$ cat config.mk
export PLATFORM = asap7
export DESIGN_NAME = fetch_unit
export DESIGN_NICKNAME = d
export VERILOG_FILES = /design/src/rtl/fetch_pkg.sv /design/src/rtl/fetch_perf_cnt.sv /design/src/rtl/fetch_unit.sv
export SDC_FILE = /design/constraint.sdc
export NUM_CORES = 1
export LEC_CHECK = 0
export BUFFER_PORTS_ARGS = -buffer_cell BUFx2_ASAP7_75t_R
export CORE_MARGIN = 2.5
export CORE_UTILIZATION = 45
export CORNER = TC
export CTS_BUF_LIST = BUFx2_ASAP7_75t_R BUFx4_ASAP7_75t_R BUFx8_ASAP7_75t_R
export CTS_CLUSTER_SIZE = 24
export DETAILED_ROUTE_END_ITERATION = 6
export GPL_ROUTABILITY_DRIVEN = 1
export MAX_ROUTING_LAYER = M5
export PLACE_DENSITY = 0.88
export SYNTH_ARGS = -nofsm -noshare
export SYNTH_HDL_FRONTEND = slang
export SYNTH_SLANG_ARGS = --single-unit
$ cat constraint.sdc
# times in ps, capacitances in fF
create_clock -name clk -period 250 [get_ports clk]
set_input_delay 0 -clock clk [delete_from_list [all_inputs] [get_ports clk]]
set_output_delay 0 -clock clk [all_outputs]
set_load 2 [all_outputs]
$ cat src/rtl/fetch_pkg.sv
// Shared definitions for the instruction-fetch stage: FSM encoding and address constants.
package fetch_pkg;

    localparam int unsigned WORD_AW = 30;
    localparam logic [31:0] RESET_PC_DEFAULT = 32'h0000_3000;

    typedef enum logic [1:0] {
        ST_RST  = 2'd0,
        ST_REQ  = 2'd1,
        ST_WAIT = 2'd2,
        ST_HOLD = 2'd3
    } fetch_state_e;

endpackage

$ cat src/rtl/fetch_perf_cnt.sv
// Fetch performance counters: completed fetches and IMEM stall cycles.
// Only instantiated when FETCH_PERF_CNT_EN is defined.
module fetch_perf_cnt
    import fetch_pkg::*;
(
    input  logic         clk,
    input  logic         rst_n,
    input  fetch_state_e state_i,
    input  logic         imem_gnt_i,
    input  logic         imem_rvalid_i,
    output logic [31:0]  fetch_cnt_o,
    output logic [31:0]  wait_cnt_o
);

    logic [31:0] fetch_cnt_q, fetch_cnt_d;
    logic [31:0] wait_cnt_q,  wait_cnt_d;

    always_comb begin
        fetch_cnt_d = fetch_cnt_q;
        wait_cnt_d  = wait_cnt_q;
        if (state_i == ST_WAIT && imem_rvalid_i) begin
            fetch_cnt_d = fetch_cnt_q + 32'd1;
        end
        // Stall: request not yet accepted, or response not yet returned.
        if ((state_i == ST_REQ && !imem_gnt_i) || (state_i == ST_WAIT && !imem_rvalid_i)) begin
            wait_cnt_d = wait_cnt_q + 32'd1;
        end
    end

    always_ff @(posedge clk) begin
        if (!rst_n) begin
            fetch_cnt_q <= '0;
            wait_cnt_q  <= '0;
        end else begin
            fetch_cnt_q <= fetch_cnt_d;
            wait_cnt_q  <= wait_cnt_d;
        end
    end

    assign fetch_cnt_o = fetch_cnt_q;
    assign wait_cnt_o  = wait_cnt_q;

endmodule

$ cat src/rtl/fetch_unit.sv
// Instruction-fetch stage: architectural PC, req/gnt/rvalid IMEM fetch, instruction register.
// Optional perf counters (fetch_cnt_o, wait_cnt_o) enabled by defining FETCH_PERF_CNT_EN.
module fetch_unit
    import fetch_pkg::*;
#(
    parameter logic [31:0] RESET_PC = RESET_PC_DEFAULT
) (
    input  logic        clk,
    input  logic        rst_n,
    input  logic [31:2] npc_i,
    input  logic        pc_we_i,
    output logic [31:2] pc_o,
    output logic        imem_req_o,
    output logic [31:2] imem_addr_o,
    input  logic        imem_gnt_i,
    input  logic        imem_rvalid_i,
    input  logic [31:0] imem_rdata_i,
`ifdef FETCH_PERF_CNT_EN
    output logic [31:0] fetch_cnt_o,
    output logic [31:0] wait_cnt_o,
`endif
    output logic [31:0] ir_o,
    output logic        ir_valid_o
);

    fetch_state_e        state_q;
    logic [WORD_AW-1:0]  pc_q;
    logic [31:0]         ir_q;
    logic                ir_valid_q;

    // Commits outside HOLD and responses outside WAIT fall through the case untouched.
    always_ff @(posedge clk) begin
        if (!rst_n) begin
            state_q    <= ST_RST;
            pc_q       <= RESET_PC[31:2];
            ir_q       <= '0;
            ir_valid_q <= 1'b0;
        end else begin
            case (state_q)
                ST_RST: state_q <= ST_REQ;
                ST_REQ: begin
                    if (imem_gnt_i) begin
                        state_q <= ST_WAIT;
                    end
                end
                ST_WAIT: begin
                    if (imem_rvalid_i) begin
                        ir_q       <= imem_rdata_i;
                        ir_valid_q <= 1'b1;
                        state_q    <= ST_HOLD;
                    end
                end
                ST_HOLD: begin
                    if (pc_we_i) begin
                        pc_q       <= npc_i;
                        ir_valid_q <= 1'b0;
                        state_q    <= ST_REQ;
                    end
                end
                default: state_q <= ST_RST;
            endcase
        end
    end

    assign pc_o        = pc_q;
    assign imem_req_o  = (state_q == ST_REQ);
    assign imem_addr_o = pc_q;
    assign ir_o        = ir_q;
    assign ir_valid_o  = ir_valid_q;

`ifdef FETCH_PERF_CNT_EN
    fetch_perf_cnt u_perf_cnt (
        .clk           (clk),
        .rst_n         (rst_n),
        .state_i       (state_q),
        .imem_gnt_i    (imem_gnt_i),
        .imem_rvalid_i (imem_rvalid_i),
        .fetch_cnt_o   (fetch_cnt_o),
        .wait_cnt_o    (wait_cnt_o)
    );
`endif

endmodule

==> results by group, run 1 <==
Run status
  – Status: completed

Route
  – Final WL: 1479 microns
  – Drt pass-1 iters: 4
  – DRT antenna net count: 0
  – Via/cell ratio: 6.300
  – DR WL M4: 242 microns
  – Avg WL per Cell: 2.251 microns
  – DRC: 0
  – M2 wire length: 443 microns
  – M3 routed WL: 669 microns
  – Routed vias: 4139
  – Drt first-iter violations: 89

CTS
  – Clock latency on the worst-skew pair: 62 ps
  – CTS Root Cell: BUFx2
  – Clk pin slew, worst setup/hold paths: 33 ps
  – Num CTS Buffers: 9
  – H-tree depth: 3
  – CTS tree: built
  – Clock buffer depth: 2
  – Sink Count: 65

Layout
  – Multi-input logic area: 14.94 sq um
  – Diode count: 0
  – Reg area: 18.97 sq um
  – Area Growth Syn to Fin: 48.38%
  – Commonest non-fill, non-tap cell in the layout: BUFx2
  – Most frequent cells in the layout: BUFx2, INVx1, DFFHQNx1, OA211x2, OR4x1
  – Fill count: 426
  – Layout cell share with drive strength beyond 1: 0.6491
  – Nets@finish: 649

Critical path
  – Setup crit end: imem_req_o
  – Worst Path Arrival: 237 ps
  – CP Launch Type: flop
  – CP startpoint: state_q[0]
  – Critical path class: reg2out
  – Worst Reg2Reg Path Length in Cells: 5
  – Critical Path Fanout Max: 29
  – FF-to-FF setup slack: 30 ps
  – CP endpoint kind: output pin
  – Worst r2r src: state_q[0]
  – Reg2reg end: state_q[1]
  – WP data required: 250 ps

Floorplanning
  – # IOs: 161
  – Num rows: 35
  – DIE WIDTH: 14.68 microns
  – Die H: 14.68 microns
  – Total core area: 90.83 sq um
  – Initial Utilization: 0.4642
  – Die Area: 215.5 sq um

STA
  – Worst Clk Skew: 4.795 ps
  – Least-Margin Pin Slew: 112.3 ps
  – Fin. Hold Viols: 0
  – RSZ-0062 raised after global routing: no
  – Max-Slew Margin vs Limit: 0.6492
  – Fin crit share: 0.9493
  – FMAX: 4.214 GHz
  – Final min period: 237.3 ps
  – Slew Viols, Final: 0
  – Post-route setup slack: 12.67 ps
  – Setup TNS: 0 ps
  – Final setup viols: 0

Placed design
  – Post-DP HPWL: 973.4 microns
  – Placer Congestion: 0.5637
  – Placement Setup Slack: 35.62 ps
  – Port buffer count: 160

Pwr
  – Comb pwr share: 0.210
  – LEAKAGE: 0.06210 uW
  – P_sw: 183.3 uW
  – Int Power: 465.9 uW
  – PwrDens: 10380 nW/um^2
  – Register share of total power: 0.502
  – Maximum vdd ir drop: 3.254 mV
  – Sw frac: 0.2823
  – Clk pwr share: 0.289

Synth
  – Synth cell types: 19
  – Synth Register Bits: 65
  – Syn Nets: 403
  – Cell Area, Synth: 42.17 sq um
  – Synth warn: 1
  – Mean Syn Cell Area: 0.1255 sq um
  – Sequential share of the synthesized area: 0.4495
  – Mapped Cells: 336

Global routing
  – Largest net degree at the start of global routing: 67
  – GR Util All Layers: 0.1005
  – Vias in the first global route: 3901
  – First-pass GRT wire length: 2091 microns
  – GRT overflow: 0

Min path
  – Hold Crit Class: in2reg

Flow run
  – Max-cap violations: 0
==> kinds of logic after synthesis <==
| group | synth area share |
|---|---|
| AOI/OAI and AO/OA | 0.1826 |
| buffers and inverters | 0.1961 |
| DFF | 0.4495 |
| and+or+nand+nor | 0.1719 |
==> worst max-delay path, cell delays in order, from the launching register on <==
cell,delay (ps)
DFFHQNx1,68
INVx4,20
BUFx6f,31
AND2x2,28
BUFx2,22
==> routing by layer <==
layer,track usage,part of all wire,vias up
M4,0.05761,0.16,96
M2,0.1337,0.30,2053
M5,0.04156,0.084,0
M6,-,0,0
M3,0.1481,0.45,360
M7,-,0,-
M1,-,-,1630
==> cell type report <==
cell class	instances	share of cell area
repair buffers	297	0.3528
flip-flops and latches	65	0.3032
multi-input cells	139	0.2389
inverters	70	0.05010
well taps	70	0.03263
clock buffers	12	0.01725
clock inverters	4	0.005127
==> synthesized netlist by cell type <==
cell type	count	area, sq um
OAI21x1	1	0.1166
OR3x1	2	0.1750
AOI21x1	1	0.1166
INVx2	2	0.1166
BUFx4f	4	0.4666
INVx1	67	2.931
OR5x1	3	0.3499
DFFHQNx1	65	18.95
OR4x1	59	6.022
OA211x2	60	6.998
OA21x2	2	0.2041
BUFx6f	4	0.5832
INVx4	1	0.08748
NAND2x1	3	0.2624
AND2x2	2	0.1750
BUFx3	10	0.8748
BUFx2	44	3.208
AO21x1	3	0.2624
AND3x1	3	0.2624
==> stage by stage <==
| stage | std cells | utilization | total power, uW | instance area (sq um) | hold WS, ps |
|---|---|---|---|---|---|
| detailed placement | 512 | 0.5690 | 439.3 | 51.69 | 29.17 |
| global route | 657 | 0.6888 | 665.9 | 62.56 | 0.2536 |
| finish | 657 | 0.6888 | 649.2 | 62.56 | 4.371 |
| global placement | 512 | 0.5690 | 438.0 | 51.69 | 28.74 |
| CTS | 633 | 0.6687 | 642.4 | 60.74 | 0.07246 |
| floorplan | 336 | - | 408.2 | 42.17 | 10.21 |
==> repair_timing <==
item                                    4_1_cts  5_1_grt
endpoints found under the hold margin        65       23
resized for setup                             0        2
hold buffers                                105       23
setup buffers                                 0        1
endpoints found under the setup margin        0        1
==> power groups by stage <==
stage               Sequential, uW  Combinational (uW)  Clock [uW]
finish                         326                 136         188
global route                   326                 142         198
CTS                            326                 128         189
detailed placement             340                99.6           0
global placement               340                98.4           0
floorplan                      340                68.5           0
==> registers in the layout, indices dropped and copies added (netlist names) <==
| register | cells |
|---|---|
| ir_o | 32 |
| imem_addr_o | 30 |
| state_q | 2 |
| ir_valid_o | 1 |
==> worst min-delay path by stage <==
| stage | end | startpoint | slack (ps) | cells past startpoint |
|---|---|---|---|---|
| 2_1_floorplan | state_q[1] | rst_n | 10 | 2 |
| 3_3_place_gp | state_q[1] | rst_n | 29 | 3 |
| 3_5_place_dp | state_q[1] | rst_n | 29 | 3 |
| 4_1_cts | ir_o[13] | imem_rdata_i[13] | 0.07 | 4 |
| 5_1_grt | ir_o[21] | imem_rdata_i[21] | 0.3 | 4 |
| 6_report | state_q[1] | imem_gnt_i | 4 | 6 |
Note: power is estimated with default switching activity, not from simulation.
==> run 2, diff against run 1 <==
Settings changed: PLACE_DENSITY 0.88 to 0.77.
==> results by group, run 2 (synthesis gave the netlist of run 1 again) <==
Run status
  – Status: completed

CTS
  – H-tree depth: 3
  – CTS Root Cell: BUFx2
  – Clock latency on the worst-skew pair: 60 ps
  – CTS tree: built
  – Clock buffer depth: 2
  – Clk pin slew, worst setup/hold paths: 32 ps
  – Num CTS Buffers: 9
  – Sink Count: 65

Floorplanning
  – Num rows: 35
  – Initial Utilization: 0.4642
  – DIE WIDTH: 14.68 microns
  – # IOs: 161
  – Total core area: 90.83 sq um
  – Die H: 14.68 microns
  – Die Area: 215.5 sq um

STA
  – Final min period: 236.8 ps
  – Worst Clk Skew: 4.072 ps
  – Post-route setup slack: 13.18 ps
  – FMAX: 4.223 GHz
  – Setup TNS: 0 ps
  – Max-Slew Margin vs Limit: 0.6567
  – RSZ-0062 raised after global routing: no
  – Final setup viols: 0
  – Fin. Hold Viols: 0
  – Slew Viols, Final: 0
  – Least-Margin Pin Slew: 109.9 ps
  – Fin crit share: 0.9473

Layout
  – Diode count: 0
  – Most frequent cells in the layout: BUFx2, INVx1, DFFHQNx1, OA211x2, OR4x1
  – Fin util: 0.6735
  – Area Growth Syn to Fin: 45.09%
  – Nets@finish: 635
  – Commonest non-fill, non-tap cell in the layout: BUFx2
  – Non-Filler Instances: 641
  – Layout cell share with drive strength beyond 1: 0.6392
  – Max FFs per register: 32

Critical path
  – WP data required: 250 ps
  – CP Launch Type: flop
  – Critical path class: reg2out
  – CP endpoint kind: output pin
  – Critical Path Fanout Max: 41
  – Worst Path Arrival: 237 ps

Flow run
  – Max-cap violations: 0

Placed design
  – Post-DP HPWL: 959.7 microns
  – Port buffer count: 160
  – Placer Congestion: 0.5509
  – # placed instances: 513
  – Placement Setup Slack: 44.15 ps

Route
  – M2 wire length: 448 microns
  – DR WL M4: 251 microns
  – Drt pass-1 iters: 4
  – Avg WL per Cell: 2.200 microns
  – M3 routed WL: 608 microns
  – DRT antenna net count: 0
  – DRC: 0
  – Via/cell ratio: 6.295
  – Drt first-iter violations: 141
  – Routed vias: 4035
  – Final WL: 1410 microns

Global routing
  – First-pass GRT wire length: 2004 microns
  – Largest net degree at the start of global routing: 54
  – Vias in the first global route: 3706
  – GR Util All Layers: 0.09497
  – GRT overflow: 0

Pwr
  – LEAKAGE: 0.06130 uW
  – P_sw: 171.8 uW
  – Register share of total power: 0.528
  – PwrDens: 10090 nW/um^2
  – Comb pwr share: 0.209
  – Design Power: 617.4 uW
  – Maximum vdd ir drop: 3.071 mV
  – Sw frac: 0.2782
  – Int Power: 445.6 uW
  – Clk pwr share: 0.263

Min path
  – Hold Crit Class: in2reg
[run 2: changes by cell type in the layout (fill, tap and decap cells not counted)]
cell	delta
BUFx10	-1
INVx3	-1
INVx4	-1
BUFx2	-14
BUFx4f	+1
BUFx8	-1
INVx2	+1
[run 2: metrics by stage]
| step | instance area, sq um | hold slack (ps) |
|---|---|---|
| after floorplan | 42.17 | 10.21 |
| after global placement | 51.72 | 30.74 |
| after detailed placement | 51.72 | 30.64 |
| after CTS | 59.47 | 0.04086 |
| after global routing | 61.18 | 0.2010 |
| final | 61.18 | 3.118 |
[run 2: timing repair]
item,in CTS,in global routing
hold endpoints to repair,65,23
gates resized for setup,0,2
endpoints found under the setup margin,0,1
setup buffers,0,0
hold buffers,91,23
[run 2: final cells by class]
class | count | area [sq um]
Fill cell | 453 | 29.66
Timing Repair Buffer | 283 | 20.97
Sequential cell | 65 | 18.97
Multi-Input combinational cell | 139 | 14.94
Inverter | 70 | 3.135
Tap cell | 70 | 2.041
Clock buffer | 11 | 0.9040
Clock inverter | 3 | 0.2187
[run 2: worst max-delay path, cell delays in order, from the launching register on]
cell and delay [ps]:
DFFHQNx2 68, BUFx4f 46, AND2x2 37, BUFx2 22
[run 2: worst paths after layout]
| check | start | endpoint | slack (ps) | cells past startpoint |
|---|---|---|---|---|
| setup / recovery | state_q[1] | imem_req_o | 13 | 3 |
| setup reg to reg | state_q[1] | imem_addr_o[2] | 26 | 5 |
| hold / removal | imem_rdata_i[23] | ir_o[23] | 3 | 4 |
| hold reg to reg | imem_addr_o[13] | imem_addr_o[13] | 73 | 2 |
[run 2: per-layer routing]
layer  track usage  up-vias  part of all wire
M2          0.1369     2005              0.32
M5         0.03573        0             0.072
M3          0.1281      339              0.43
M4         0.06167       91              0.18
M1               -     1600                 -
M7               -        -                 0
M6               -        0                 0
[run 2: power groups by stage]
stage / registers [uW] / clock network [uW] / logic, uW
after floorplan: 340 / 0 / 68.5
after global placement: 340 / 0 / 98.9
after detailed placement: 340 / 0 / 99.2
after CTS: 326 / 165 / 122
after global routing: 326 / 175 / 135
final: 326 / 162 / 129
==> run 3, diff against run 2 <==
Settings changed: CORE_UTILIZATION 45 to 25, PLACE_DENSITY 0.77 to 0.48.
==> results by group, run 3 (synthesis gave the netlist of run 1 again) <==
Floorplanning
  – Die Area: 323.5 sq um
  – Num rows: 47
  – # IOs: 161
  – Total core area: 163.8 sq um
  – DIE WIDTH: 17.99 microns
  – Initial Utilization: 0.2575
  – Die H: 17.99 microns

Layout
  – Non-Filler Instances: 657
  – Most frequent cells in the layout: BUFx2, INVx1, DFFHQNx1, OA211x2, OR4x1
  – Diode count: 0
  – Max FFs per register: 32
  – Nets@finish: 626
  – Fill count: 828
  – Area Growth Syn to Fin: 46.85%
  – Layout cell share with drive strength beyond 1: 0.6341
  – Commonest non-fill, non-tap cell in the layout: BUFx2

CTS
  – Clock latency on the worst-skew pair: 62 ps
  – H-tree depth: 3
  – Setup bufs post-CTS: 0
  – Clock buffer depth: 2
  – Num CTS Buffers: 9
  – CTS tree: built
  – Sink Count: 65
  – CTS Root Cell: BUFx4
  – Clk pin slew, worst setup/hold paths: 21 ps

Placed design
  – Post-DP HPWL: 1043 microns
  – Placer Congestion: 0.5387
  – # placed instances: 538
  – Port buffer count: 160

Global routing
  – GRT overflow: 0
  – GR Util All Layers: 0.06879
  – Vias in the first global route: 3683
  – Largest net degree at the start of global routing: 67
  – First-pass GRT wire length: 2140 microns

Run status
  – Status: completed

Min path
  – Hold Crit Class: in2reg

Pwr
  – PwrDens: 11030 nW/um^2
  – LEAKAGE: 0.06118 uW
  – Maximum vdd ir drop: 2.659 mV

STA
  – Slew Viols, Final: 0
  – Final min period: 238.3 ps
  – Fin crit share: 0.9531
  – Worst Clk Skew: 2.996 ps
  – Max-Slew Margin vs Limit: 0.6262
  – RSZ-0062 raised after global routing: no
  – Least-Margin Pin Slew: 119.6 ps
  – FMAX: 4.197 GHz
  – Fin. Hold Viols: 0
  – Final setup viols: 0
  – Setup TNS: 0 ps

Route
  – Drt pass-1 iters: 3
  – DRC: 0
  – Routed vias: 3988
  – Final WL: 1451 microns
  – Via/cell ratio: 6.070
  – DRT antenna net count: 0
  – Avg WL per Cell: 2.209 microns
  – Drt first-iter violations: 44

Critical path
  – Worst Path Arrival: 238 ps
  – WP data required: 250 ps
  – CP Launch Type: flop
  – CP endpoint kind: output pin
  – Critical Path Fanout Max: 66
  – Critical path class: reg2out

Flow run
  – Max-cap violations: 0
-- run 3: cell count changes in the layout (fill, tap and decap cells not counted) --
cell and change:
BUFx2 -20, BUFx8 +4, BUFx3 +2, BUFx4f -1
BUFx4 +9, BUFx6f -1, INVx4 -1, AND2x4 +1
AND2x2 -1
-- run 3: through the flow --
stage                     power (uW)  hold slack (ps)  worst slack, ps    util  cell area [sq um]
after floorplan                408.2            10.21            47.68       -              42.17
after global placement         441.5            30.74            31.11  0.3206              52.50
after detailed placement       441.5            31.62            27.25  0.3206              52.50
after CTS                      685.7         0.009000            8.182  0.3686              60.38
after global routing           706.4          0.01359           0.5729  0.3781              61.92
final                          682.7            3.525            11.71  0.3781              61.92
-- run 3: worst paths after layout --
check / startpoint / endpoint / slack (ps) / cells past startpoint
setup reg to reg: state_q[0] / ir_o[7] / 27 / 4
hold reg to reg: imem_addr_o[12] / imem_addr_o[12] / 73 / 2
hold / removal: imem_rdata_i[9] / ir_o[9] / 4 / 4
setup / recovery: state_q[1] / imem_req_o / 12 / 3
-- run 3: timing repair --
item	4_1_cts	5_1_grt
hold endpoints to repair	65	20
setup endpoints to repair	0	1
hold buffers	84	20
gates resized for setup	0	2
-- run 3: layout make-up --
type / instances / area, sq um / area share
Timing Repair Buffer: 274 / 20.32 / 0.3282
Sequential cell: 65 / 18.97 / 0.3063
Multi-Input combinational cell: 139 / 15.00 / 0.2423
Inverter: 70 / 3.135 / 0.05062
Tap cell: 94 / 2.741 / 0.04427
Clock buffer: 13 / 1.618 / 0.02614
Clock inverter: 2 / 0.1312 / 0.002119
-- run 3: power by group --
part	switching (uW)	internal, uW	leakage [uW]
registers	3.60	323	0.0144
logic	63.2	65.7	0.0447
clock network	107	120	0.00216
-- run 3: metal layers --
layer  global-route usage  part of all wire  wire length, microns  vias up
M7                      -                 0                     0        -
M6                      -                 0                     0        0
M5                0.02159             0.072                   105        0
M4                0.04300              0.14                   197       95
M3                0.09742              0.44                   643      265
M2                0.09910              0.35                   504     2045
M1                      -                 -                     -     1583
-- run 3: critical path, cell delays in order (launching register included) --
cell and delay [ps]:
DFFHQNx2 62, BUFx8 40, AND2x4 36, BUFx2 22
